[src/rtl/slave_out_port_if.sv]
// ---------------------------------------------------------------------------
// slave_out_port_if
// Serial read-data link between the slave output port and the master input
// port.
//   tx_data      : serial data, LSB first       (slave -> master)
//   slave_valid  : bit 0 of a word is on tx_data (slave -> master)
//   master_ready : master can take a word        (master -> slave)
// ---------------------------------------------------------------------------
interface slave_out_port_if;
  logic tx_data;
  logic slave_valid;
  logic master_ready;

  modport slave (
    output tx_data,
    output slave_valid,
    input  master_ready
  );

  modport master (
    input  tx_data,
    input  slave_valid,
    output master_ready
  );
endinterface

[src/rtl/slave_out_port.sv]
// ---------------------------------------------------------------------------
// slave_out_port
// Slave-side serial transmit port. Pulls parallel words from the local data
// source and shifts each one out LSB first after a slave_valid/master_ready
// handshake. One read sends burst_num+1 words.
//
// Optional feature macro: SLAVE_OUT_TIMEOUT_EN
//   When defined, the handshake wait is bounded by TIMEOUT_CYCLES. On expiry
//   the burst is dropped and the sticky o_timeout_err flag is raised.
//
// Ports:
//   i_clk            system clock, rising edge
//   i_reset          asynchronous active-low reset
//   i_start          one-cycle read request, honoured only when idle
//   i_burst_num      words in burst minus one, latched on accepted start
//   i_data_in        parallel word from the data source
//   i_data_in_valid  i_data_in holds a valid word
//   o_data_in_ready  port takes i_data_in this cycle
//   o_tx_done        one-cycle pulse after the last bit of the burst
//   o_busy           high whenever the port is not idle
//   o_timeout_err    sticky handshake timeout (SLAVE_OUT_TIMEOUT_EN only)
//   bus              serial link (tx_data, slave_valid, master_ready)
//
// state   | meaning
// --------+---------------------------------------------------------------
// IDLE    | waiting for i_start; tx_done pulse is retired here
// LOAD    | data_in_ready high, waiting for a word from the source
// WAIT_HS | slave_valid high with bit 0 on tx_data, waiting for master_ready
// SEND    | shifting bits 1..DATA_LEN-1, master_ready ignored
// ---------------------------------------------------------------------------
module slave_out_port #(
  parameter int DATA_LEN       = 8,
  parameter int BURST_LEN      = 12,
  parameter int TIMEOUT_CYCLES = 255
) (
  input  logic                 i_clk,
  input  logic                 i_reset,
  input  logic                 i_start,
  input  logic [BURST_LEN-1:0] i_burst_num,
  input  logic [DATA_LEN-1:0]  i_data_in,
  input  logic                 i_data_in_valid,
  output logic                 o_data_in_ready,
  output logic                 o_tx_done,
  output logic                 o_busy,
`ifdef SLAVE_OUT_TIMEOUT_EN
  output logic                 o_timeout_err,
`endif
  slave_out_port_if.slave      bus
);

  localparam int BIT_W = (DATA_LEN > 1) ? $clog2(DATA_LEN) : 1;
  localparam logic [BIT_W-1:0] BIT_LAST = BIT_W'(DATA_LEN - 1);

`ifdef SLAVE_OUT_TIMEOUT_EN
  localparam int TO_W = (TIMEOUT_CYCLES > 1) ? $clog2(TIMEOUT_CYCLES + 1) : 1;
  localparam logic [TO_W-1:0] TO_LOAD = TO_W'(TIMEOUT_CYCLES - 1);
`endif

  typedef enum logic [1:0] {
    ST_IDLE    = 2'd0,
    ST_LOAD    = 2'd1,
    ST_WAIT_HS = 2'd2,
    ST_SEND    = 2'd3
  } state_t;

  state_t               r_state;
  logic [DATA_LEN-1:0]  r_shift;
  logic [BIT_W-1:0]     r_bit_cnt;
  logic [BURST_LEN-1:0] r_word_cnt;
  logic [BURST_LEN-1:0] r_burst;
  logic                 r_tx_data;
  logic                 r_slave_valid;
  logic                 r_data_in_ready;
  logic                 r_tx_done;

  state_t               w_state_nxt;
  logic [DATA_LEN-1:0]  w_shift_nxt;
  logic [BIT_W-1:0]     w_bit_cnt_nxt;
  logic [BURST_LEN-1:0] w_word_cnt_nxt;
  logic [BURST_LEN-1:0] w_burst_nxt;
  logic                 w_tx_data_nxt;
  logic                 w_slave_valid_nxt;
  logic                 w_data_in_ready_nxt;
  logic                 w_tx_done_nxt;

`ifdef SLAVE_OUT_TIMEOUT_EN
  logic [TO_W-1:0]      r_to_cnt;
  logic                 r_timeout_err;
  logic [TO_W-1:0]      w_to_cnt_nxt;
  logic                 w_timeout_err_nxt;
`endif

  always_ff @(posedge i_clk or negedge i_reset) begin
    if (!i_reset) begin
      r_state         <= ST_IDLE;
      r_shift         <= '0;
      r_bit_cnt       <= '0;
      r_word_cnt      <= '0;
      r_burst         <= '0;
      r_tx_data       <= 1'b0;
      r_slave_valid   <= 1'b0;
      r_data_in_ready <= 1'b0;
      r_tx_done       <= 1'b0;
`ifdef SLAVE_OUT_TIMEOUT_EN
      r_to_cnt        <= '0;
      r_timeout_err   <= 1'b0;
`endif
    end else begin
      r_state         <= w_state_nxt;
      r_shift         <= w_shift_nxt;
      r_bit_cnt       <= w_bit_cnt_nxt;
      r_word_cnt      <= w_word_cnt_nxt;
      r_burst         <= w_burst_nxt;
      r_tx_data       <= w_tx_data_nxt;
      r_slave_valid   <= w_slave_valid_nxt;
      r_data_in_ready <= w_data_in_ready_nxt;
      r_tx_done       <= w_tx_done_nxt;
`ifdef SLAVE_OUT_TIMEOUT_EN
      r_to_cnt        <= w_to_cnt_nxt;
      r_timeout_err   <= w_timeout_err_nxt;
`endif
    end
  end

  // The shift register is shifted right once per transmitted bit, so the
  // next bit to drive is always r_shift[1] and no variable index is needed.
  always_comb begin
    w_state_nxt         = r_state;
    w_shift_nxt         = r_shift;
    w_bit_cnt_nxt       = r_bit_cnt;
    w_word_cnt_nxt      = r_word_cnt;
    w_burst_nxt         = r_burst;
    w_tx_data_nxt       = r_tx_data;
    w_slave_valid_nxt   = r_slave_valid;
    w_data_in_ready_nxt = r_data_in_ready;
    w_tx_done_nxt       = 1'b0;
`ifdef SLAVE_OUT_TIMEOUT_EN
    w_to_cnt_nxt        = r_to_cnt;
    w_timeout_err_nxt   = r_timeout_err;
`endif

    case (r_state)
      ST_IDLE: begin
        if (i_start) begin
          w_burst_nxt         = i_burst_num;
          w_word_cnt_nxt      = '0;
          w_data_in_ready_nxt = 1'b1;
          w_state_nxt         = ST_LOAD;
`ifdef SLAVE_OUT_TIMEOUT_EN
          w_timeout_err_nxt   = 1'b0;
`endif
        end
      end

      ST_LOAD: begin
        if (i_data_in_valid && r_data_in_ready) begin
          w_shift_nxt         = i_data_in;
          w_tx_data_nxt       = i_data_in[0];
          w_slave_valid_nxt   = 1'b1;
          w_data_in_ready_nxt = 1'b0;
          w_state_nxt         = ST_WAIT_HS;
`ifdef SLAVE_OUT_TIMEOUT_EN
          w_to_cnt_nxt        = TO_LOAD;
`endif
        end
      end

      ST_WAIT_HS: begin
        // A handshake on the expiry edge still wins over the timeout.
        if (bus.master_ready) begin
          w_slave_valid_nxt = 1'b0;
          w_tx_data_nxt     = r_shift[1];
          w_shift_nxt       = r_shift >> 1;
          w_bit_cnt_nxt     = BIT_W'(1);
          w_state_nxt       = ST_SEND;
        end
`ifdef SLAVE_OUT_TIMEOUT_EN
        else if (r_to_cnt == '0) begin
          w_slave_valid_nxt = 1'b0;
          w_tx_data_nxt     = 1'b0;
          w_timeout_err_nxt = 1'b1;
          w_state_nxt       = ST_IDLE;
        end else begin
          w_to_cnt_nxt = r_to_cnt - 1'b1;
        end
`endif
      end

      ST_SEND: begin
        if (r_bit_cnt == BIT_LAST) begin
          w_bit_cnt_nxt = '0;
          w_tx_data_nxt = 1'b0;
          // Compare before incrementing so an all-ones burst_num never wraps.
          if (r_word_cnt == r_burst) begin
            w_tx_done_nxt = 1'b1;
            w_state_nxt   = ST_IDLE;
          end else begin
            w_word_cnt_nxt      = r_word_cnt + 1'b1;
            w_data_in_ready_nxt = 1'b1;
            w_state_nxt         = ST_LOAD;
          end
        end else begin
          w_tx_data_nxt = r_shift[1];
          w_shift_nxt   = r_shift >> 1;
          w_bit_cnt_nxt = r_bit_cnt + 1'b1;
        end
      end

      default: w_state_nxt = ST_IDLE;
    endcase
  end

  assign bus.tx_data     = r_tx_data;
  assign bus.slave_valid = r_slave_valid;
  assign o_data_in_ready = r_data_in_ready;
  assign o_tx_done       = r_tx_done;
  assign o_busy          = (r_state != ST_IDLE);
`ifdef SLAVE_OUT_TIMEOUT_EN
  assign o_timeout_err   = r_timeout_err;
`endif

endmodule

[src/flat_wrapper.sv]
// flat-port wrapper written by rule: the top's interface ports become plain ports
module slave_out_port_flat 
#(
  parameter int DATA_LEN       = 8,
  parameter int BURST_LEN      = 12,
  parameter int TIMEOUT_CYCLES = 255
)
  (i_clk, i_reset, i_start, i_burst_num, i_data_in, i_data_in_valid, o_data_in_ready, o_tx_done, o_busy, bus_tx_data, bus_slave_valid, bus_master_ready);
  slave_out_port_if bus_i ();
  input  logic i_clk;
  input  logic i_reset;
  input  logic i_start;
  input  logic [BURST_LEN-1:0] i_burst_num;
  input  logic [DATA_LEN-1:0] i_data_in;
  input  logic i_data_in_valid;
  output logic o_data_in_ready;
  output logic o_tx_done;
  output logic o_busy;
  output wire logic [$bits(bus_i.tx_data)-1:0] bus_tx_data;
  output wire logic [$bits(bus_i.slave_valid)-1:0] bus_slave_valid;
  input wire logic [$bits(bus_i.master_ready)-1:0] bus_master_ready;
  assign bus_tx_data = bus_i.tx_data;
  assign bus_slave_valid = bus_i.slave_valid;
  assign bus_i.master_ready = bus_master_ready;
  slave_out_port #(.DATA_LEN(DATA_LEN), .BURST_LEN(BURST_LEN), .TIMEOUT_CYCLES(TIMEOUT_CYCLES)) u_core (.i_clk(i_clk), .i_reset(i_reset), .i_start(i_start), .i_burst_num(i_burst_num), .i_data_in(i_data_in), .i_data_in_valid(i_data_in_valid), .o_data_in_ready(o_data_in_ready), .o_tx_done(o_tx_done), .o_busy(o_busy), .bus(bus_i));
endmodule
[config.mk]
export PLATFORM = ihp-sg13g2
export DESIGN_NAME = slave_out_port_flat
export DESIGN_NICKNAME = d
export VERILOG_FILES = /design/src/rtl/slave_out_port_if.sv /design/src/rtl/slave_out_port.sv /design/src/flat_wrapper.sv
export SDC_FILE = /design/constraint.sdc
export NUM_CORES = 1
export LEC_CHECK = 0
export BUFFER_PORTS_ARGS = -buffer_cell sg13g2_buf_2
export CORE_MARGIN = 25
export CORE_UTILIZATION = 63
export CTS_BUF_LIST = sg13g2_buf_8
export DETAILED_ROUTE_END_ITERATION = 16
export PLACE_DENSITY = 0.89
export SYNTH_ARGS = -nofsm -noshare
export SYNTH_HDL_FRONTEND = slang
export SYNTH_SLANG_ARGS = --single-unit
[constraint.sdc]
create_clock -name i_clk -period 1.87 [get_ports i_clk]
set_clock_uncertainty 0.15 [all_clocks]
set_input_delay 0.374 -clock i_clk [delete_from_list [all_inputs] [get_ports i_clk]]
set_output_delay 0.374 -clock i_clk [all_outputs]
set_load 0.005 [all_outputs]
-- After elaboration in Yosys (flattened, before gate mapping)
Cells that the tools add are included.
- flip-flop bits (word level): 41
- bits of input ports: 25
- output and inout bits: 5
- word-level logic and storage cells: 70
- $add $sub $neg: 2
- eq/ne operators: 11
- mux-type cells: 32
- reduce and logical (&&, ||, !) cells: 16
- operators with widths (kind ; count):
    $mux 12 ; 3
    $mux 8 ; 3
    $pmux 12 s2 ; 1
    $pmux 8 s3 ; 1
    $mux 1 ; 13
    $add 12x1->12 const B ; 1
    $eq 12x12->1 ; 1
    $reduce_and 4->1 ; 3
    $mux 2 ; 4
    $ne 2x2->1 const B ; 4
    $pmux 2 s4 ; 1
    $reduce_bool 2->1 ; 4
    $mux 3 ; 2
    $pmux 1 s3 ; 2
    $pmux 3 s2 ; 1
    $reduce_and 3->1 ; 2
    $reduce_bool 3->1 ; 2
    $reduce_and 5->1 ; 1
    $eq 2x2->1 const B ; 2
    $ne 2x1->1 const B ; 2
    $reduce_and 2->1 ; 2
    $add 3x1->3 const B ; 1
    $eq 3x3->1 const B ; 1
    $eq 2x1->1 const B ; 1
    3 further kinds ; 3

-- Longest topological paths before layout
Gate-level depths: netlist of the first run.
- depth after elaboration: 4
- depth in mapped cells: 7
- gate-level depth less buffers: 5

-- Worst setup path before layout of the first run
Ideal clock, no wire load.
- path kind: input-to-reg
- start: input port bus_master_ready
- end: register u_core.r_shift[5]
- library setup time: 0.128 ns
- arrival: 0.996 ns
- data required time: 1.592 ns
- path slack: 0.596 ns
- cell stages on the path: 6
- cell sequence: o21ai_1 > nor2_1 > nor2_1 > buf_1 > nand2_1 > o21ai_1
- word-level cells in the longest chain between the ends: 2
- ends and longest elaborated chain (item ; line ; RTL):
    from (decl) ; flat_wrapper.sv:21 ; input wire logic [$bits(bus_i.master_ready)-1:0] bus_master_ready;
    $ne 2x2->1 (no line) ; -- ;
    $reduce_and 4->1 (no line) ; -- ;
    to (signal assigned) ; slave_out_port.sv:110 ; r_shift <= w_shift_nxt;
    to (decl) ; slave_out_port.sv:67 ; logic [DATA_LEN-1:0] r_shift;
No other way between the ends.
A chain may end at the register's enable or synchronous reset.

-- Final worst setup path of the first run
- start: register u_core.r_state[0]
- end: register u_core.r_word_cnt[7]
- word-level cells in the longest chain between the ends: 3
- elaborated cells between the ends (all ways): 8
- classes of those cells: eq/ne: 4; mux: 1; reduce/logical: 3
- ends and longest elaborated chain (item ; line ; RTL):
    from (decl) ; slave_out_port.sv:66 ; state_t r_state;
    from (signal assigned) ; slave_out_port.sv:109 ; r_state <= w_state_nxt;
    $eq 2x2->1 or $logic_not 2->1 (tied branches) ; slave_out_port.sv:142 ; case (r_state)
    $ne 2x2->1 (no line), or another cell as far along ; -- ;
    $reduce_and 4->1 (no line) ; -- ;
    to (signal assigned) ; slave_out_port.sv:112 ; r_word_cnt <= w_word_cnt_nxt;
    to (decl) ; slave_out_port.sv:69 ; logic [BURST_LEN-1:0] r_word_cnt;
Parallel ways exist; a longest one is shown, timed or not.

==> summary.txt, run 1 <==
outcome -> complete, no violations
Area Overhead vs Synth -> 13.5%
drt pass-1 iters -> 4
Tcrit/Tclk final -> 0.807
Worst IR Drop VDD -> 0.00465 V
Worst path max stage delay -> 0.23 ns
clock latency on the worst-skew pair -> 0.17 ns
Synth Area per Inst -> 18.0 sq um
DRC -> 0
Synth area leaders -> dfrbpq_1 (52%), mux2_1 (7.7%), o21ai_1 (6.0%)
Cells after Synth -> 209
site row count -> 20
Finished Layout Cells -> 257
first-pass GRT wire length -> 10500 um
Reg clk slew, reported paths -> 0.03 ns
Metal4 Wirelength -> 243 um
crit end category -> flip-flop
1st-iter DRT viols -> 173
max-fanout violation count -> 0
initial antenna violation count -> 0
Worst Hold Launch -> u_core.r_shift[3]
CP cell instances -> buf_1, and4_1, mux2_1, nand2_1, nor3_1, mux2_1
Starting Density -> 0.648
post-synthesis cell type count -> 28
Tot Pwr -> 3.03 mW
most numerous cell on the critical path -> mux2_1
wire length on Metal2 -> 3650 um
DR vias -> 1684
vias in the first global route -> 1719
Fin Setup TNS -> 0 ns
# fillers -> 260
Avg WL per Cell -> 25.6 um
hold depth -> 2
Max Cap Viol -> 0
Placed Cells -> 248
hold_buf cts -> 0
Metal3 routed WL -> 2700 um
Pleak -> 122 nW
Worst-Margin Slew -> 0.315 ns
Crit Path Max Fanout -> 7
R2R depth -> 6
CP Buf/Inv Count -> 1
CTS max path bufs -> 2
hold_ws -> 0.133 ns
Mapped Area -> 3760 sq um
Core Area -> 5810 sq um
RSZ-0062 raised after global routing -> no
syn_nets -> 234
FF-to-FF Start -> u_core.r_state[0]
number of CTS-inserted buffers -> 9
layout cell share with drive strength beyond 1 -> 0.160
Yosys warnings -> 1
Yosys top cell area share -> 0.521
CP Class -> flip-flop to flip-flop
DP HPWL -> 5110 um
Tmin final -> 1.51 ns
Post-DRT Antenna Nets -> 0
post-CTS setup buffer count -> 0
CP delay by family, top -> simple AND/OR/NAND/NOR gates
Ant. Diodes -> 0
Yosys reg bits -> 40
most frequent cells in the layout -> dfrbpq_1 (40), buf_2 (29), o21ai_1 (25)
H-tree depth -> 3
gp weighted congestion -> 0.481
Power Density -> 709 nW/um^2
most common library cell in the layout ignoring fill and taps -> dfrbpq_1
Critical path origin -> u_core.r_state[0]
slowest CP cell -> dfrbpq_1
relative slew slack -> 0.874
clock net sink count -> 40
largest net degree at the start of global routing -> 9
worst min-delay path class -> flip-flop to flip-flop
CTS resizes -> 0
Worst setup SP type -> flip-flop
Die H -> 127 um
grt ovf -> 0
Die X -> 127 um
Total GRT Usage -> 0.0590
worst endpoint required time -> 1.77 ns
I/O Buffers -> 29
I/O pin count -> 30
Vias per Instance -> 6.55
post-layout net count -> 284
Slew Limit Fails -> 0
final hold viol count -> 0
routed wire length -> 6590 um
Root Driver -> buf_8
Yosys top cell by area -> dfrbpq_1
FMAX -> 662 MHz
Worst Path Arrival -> 1.41 ns
Well Taps -> 0
die area -> 16200 sq um
TritonCTS clock tree -> built
sequential share of the synthesized area -> 0.521
endpoints failing setup -> 0
Levels on crit path -> 6
==> power breakdown <==
| group | switching (mW) | internal (mW) |
|---|---|---|
| combinational | 0.349 | 0.344 |
| sequential | 0.170 | 1.60 |
| clock | 0.211 | 0.353 |
| total | 0.730 | 2.30 |
==> final timing paths <==
| path | slack [ns] | end |
|---|---|---|
| hold / removal | 0.13 | u_core.r_shift[3] |
| setup / recovery | 0.36 | u_core.r_word_cnt[7] |
| max in group asynchronous | 0.84 | u_core.bus.slave_valid |
| setup reg to reg | 0.36 | u_core.r_word_cnt[7] |
| hold reg to reg | 0.13 | u_core.r_shift[3] |
| min in group asynchronous | 0.30 | u_core.r_word_cnt[0] |
==> Yosys cell counts, drive strengths merged <==
| cell type | number |
|---|---|
| a21o | 2 |
| a21oi | 14 |
| a221oi | 1 |
| a22oi | 6 |
| and2 | 10 |
| and3 | 1 |
| and4 | 3 |
| buf | 9 |
| dfrbpq | 40 |
| inv | 10 |
| mux2 | 16 |
| nand2 | 16 |
| nand2b | 1 |
| nand3 | 7 |
| nand3b | 1 |
| nand4 | 7 |
| nor2 | 8 |
| nor2b | 7 |
| nor3 | 2 |
| nor4 | 1 |
| o21ai | 25 |
| or3 | 7 |
| or4 | 3 |
| xnor2 | 12 |
==> registers in the layout (all words and copies together) (netlist names) <==
register	flops
u_core.bus.slave_valid	1
u_core.bus.tx_data	1
u_core.o_data_in_ready	1
u_core.o_tx_done	1
u_core.r_bit_cnt	3
u_core.r_burst	12
u_core.r_shift	7
u_core.r_state	2
u_core.r_word_cnt	12
==> cell type report <==
class / instances / area, sq um / area share
Multi-Input combinational cell: 150 / 1650 / 0.385
Inverter: 10 / 54.4 / 0.0127
Sequential cell: 40 / 1960 / 0.459
Timing Repair Buffer: 48 / 401 / 0.0938
Clock buffer: 9 / 212 / 0.0497
==> logic make-up after synthesis <==
group,after synthesis,synth area share
and+or+nand+nor,74,0.192
AOI/OAI and AO/OA,48,0.122
DFF,40,0.521
muxes,16,0.0771
xor gates and xnor gates,12,0.0463
buffers and inverters,19,0.0424
==> worst min-delay path, stage by stage, from the launching register on <==
cell and delay, ns:
dfrbpq_1 0.17, nand2_1 0.03, o21ai_1 0.04
==> per-layer routing <==
metal / part of all wire / track usage
Metal5: 0 / 0
Metal4: 0.037 / 0
Metal2: 0.55 / 0.161
Metal3: 0.41 / 0.0837
==> through the flow <==
stage / setup WS, ns / area (sq um) / utilization
floorplan: 0.596 / 3760 / -
global placement: 0.446 / 4060 / 0.699
detailed placement: 0.379 / 4060 / 0.699
CTS: 0.368 / 4270 / 0.736
global route: 0.259 / 4270 / 0.736
finish: 0.360 / 4270 / 0.736
Note: power is estimated with default switching activity, not from simulation.
==> run 2: changes to the inputs <==
- CORE_UTILIZATION: 63 -> 53
- PLACE_DENSITY: 0.89 -> 0.79
- clock period: 1.87 -> 1.35 ns (I/O delays scaled with it)
==> summary.txt, run 2 (synthesized netlist as in run 1, its figures left out) <==
outcome -> complete, no violations (unchanged)
Tot Pwr -> 4.32 mW (was 3.03 mW)
most common library cell in the layout ignoring fill and taps -> buf_2 (was dfrbpq_1)
routed wire length -> 6990 um (was 6590 um)
CP delay by family, top -> simple AND/OR/NAND/NOR gates (unchanged)
endpoints failing setup -> 0 (unchanged)
Starting Density -> 0.568 (was 0.648)
layout cell share with drive strength beyond 1 -> 0.228 (was 0.160)
FF-to-FF Start -> u_core.r_word_cnt[2] (was u_core.r_state[0])
max-fanout violation count -> 0 (unchanged)
most frequent cells in the layout -> buf_2 (38), buf_1 (36), dfrbpq_1 (29) (was dfrbpq_1 (40), buf_2 (29), o21ai_1 (25))
grt ovf -> 0 (unchanged)
Tcrit/Tclk final -> 0.965 (was 0.807)
Core Area -> 6630 sq um (was 5810 sq um)
Crit Path Max Fanout -> 6 (was 7)
largest net degree at the start of global routing -> 9 (unchanged)
H-tree depth -> 3 (unchanged)
Hold EP -> u_core.r_shift[7] (was u_core.r_shift[3])
worst endpoint required time -> 1.25 ns (was 1.77 ns)
vias in the first global route -> 1759 (was 1719)
Worst Hold Launch -> i_data_in[7] (was u_core.r_shift[3])
I/O Buffers -> 29 (unchanged)
Worst setup SP type -> flip-flop (unchanged)
Avg WL per Cell -> 24.5 um (was 25.6 um)
CP Buf/Inv Count -> 1 (unchanged)
Pleak -> 157 nW (was 122 nW)
Worst IR Drop VDD -> 0.0172 V (was 0.00465 V)
Design Area, Final -> 4540 sq um (was 4270 sq um)
Worst path max stage delay -> 0.21 ns (was 0.23 ns)
site row count -> 21 (was 20)
FMAX -> 768 MHz (was 662 MHz)
RSZ-0062 raised after global routing -> yes (was no)
hold depth -> 3 (was 2)
CTS max path bufs -> 2 (unchanged)
first-pass GRT wire length -> 10900 um (was 10500 um)
slowest CP cell -> nor3_2 (was dfrbpq_1)
Vias per Instance -> 6.14 (was 6.55)
die area -> 18000 sq um (was 16200 sq um)
gp weighted congestion -> 0.484 (was 0.481)
Slew Limit Fails -> 0 (unchanged)
I/O pin count -> 30 (unchanged)
clock latency on the worst-skew pair -> 0.17 ns (about the same)
Total GRT Usage -> 0.0537 (was 0.0590)
Area Overhead vs Synth -> 20.6% (was 13.5%)
worst min-delay path class -> input pin to flip-flop (was flip-flop to flip-flop)
Well Taps -> 0 (unchanged)
Power Density -> 953 nW/um^2 (was 709 nW/um^2)
hold_buf cts -> 0 (unchanged)
crit end category -> flip-flop (unchanged)
number of CTS-inserted buffers -> 9 (unchanged)
Placed Area -> 4190 sq um (was 4060 sq um)
Reg clk slew, reported paths -> 0.03 ns (about the same)
clock net sink count -> 40 (unchanged)
# fillers -> 324 (was 260)
Die H -> 134 um (was 127 um)
Worst Path Arrival -> 1.20 ns (was 1.41 ns)
Max Cap Viol -> 0 (unchanged)
worst r2r dst -> u_core.r_word_cnt[7] (unchanged)
DRC -> 0 (unchanged)
1st-iter DRT viols -> 87 (was 173)
reg-to-reg slack, setup -> 0.05 ns (was 0.36 ns)
relative slew slack -> 0.925 (was 0.874)
DP HPWL -> 5300 um (was 5110 um)
Root Driver -> buf_8 (unchanged)
Tmin final -> 1.30 ns (was 1.51 ns)
Worst-Margin Slew -> 0.189 ns (was 0.315 ns)
Ant. Diodes -> 0 (unchanged)
drt pass-1 iters -> 4 (unchanged)
R2R depth -> 6 (unchanged)
Post-DRT Antenna Nets -> 0 (unchanged)
final hold viol count -> 0 (unchanged)
top flop regs -> u_core.r_burst (12), u_core.r_word_cnt (12), u_core.r_shift (7) (unchanged)
CP cell instances -> xnor2_1, nand4_1, nor3_2, buf_2, nor3_1, mux2_1 (was buf_1, and4_1, mux2_1, nand2_1, nor3_1, mux2_1)
CP Class -> flip-flop to flip-flop (unchanged)
TritonCTS clock tree -> built (unchanged)
Die X -> 134 um (was 127 um)
post-layout net count -> 312 (was 284)
DR vias -> 1750 (was 1684)
initial antenna violation count -> 0 (unchanged)
==> run 2: what timing repair did <==
| action | 4_1_cts | 5_1_grt |
|---|---|---|
| endpoints found under the setup margin | 9 | 27 |
| pin swaps | 1 | 14 |
| resized for setup | 2 | 19 |
| setup buffers | 0 | 11 |
==> run 2: worst max path at each step <==
stage	startpoint	end	slack (ns)	depth (start not counted)
floorplan	u_core.r_word_cnt[1]	u_core.o_data_in_ready	0.08	6
global placement	u_core.r_word_cnt[1]	u_core.r_state[0]	0.05	6
detailed placement	u_core.r_word_cnt[1]	u_core.r_word_cnt[7]	-0.02	6
CTS	u_core.r_word_cnt[1]	u_core.r_word_cnt[6]	0.02	6
global route	u_core.r_word_cnt[2]	u_core.r_word_cnt[0]	-0.04	7
finish	u_core.r_word_cnt[2]	u_core.r_word_cnt[7]	0.05	6
==> run 2: area by class of cell <==
cell class	instances	area, sq um	share of cell area
clock buffers	9	212	0.0468
inverters	10	54.4	0.0120
multi-input cells	150	1660	0.365
flip-flops and latches	40	1980	0.436
repair buffers	76	635	0.140
==> run 2: worst register-to-register path, stage by stage (launching register included) <==
cell and delay [ns]:
dfrbpq_2 0.20, xnor2_1 0.10, nand4_1 0.17, nor3_2 0.21, buf_2 0.17, nor3_1 0.06
mux2_1 0.13
==> run 2: layer usage <==
layer	wire length [um]	share of wire	GRT usage	up-vias
Metal1	-	-	-	928
Metal2	3920	0.56	0.143	780
Metal3	2880	0.41	0.0791	40
Metal4	189	0.027	0.000515	2
Metal5	1	0.00014	0	-
==> run 2: through the flow <==
stage | setup slack, ns | instances | setup TNS, ns | util | hold WS, ns
after CTS | 0.0152 | 274 | 0 | 0.665 | 0.123
after floorplan | 0.0845 | 209 | 0 | - | 0.111
after global routing | -0.0429 | 285 | -0.206 | 0.685 | 0.130
after global placement | 0.0464 | 265 | 0 | 0.632 | 0.122
final | 0.0478 | 285 | 0 | 0.685 | 0.132
after detailed placement | -0.0165 | 265 | -0.0844 | 0.632 | 0.132
==> run 2: power breakdown <==
group          total (mW)  internal (mW)  switching [mW]
registers            2.46           2.25           0.218
clock network       0.775          0.488           0.286
logic                1.09          0.543           0.544
total                4.32           3.28            1.05
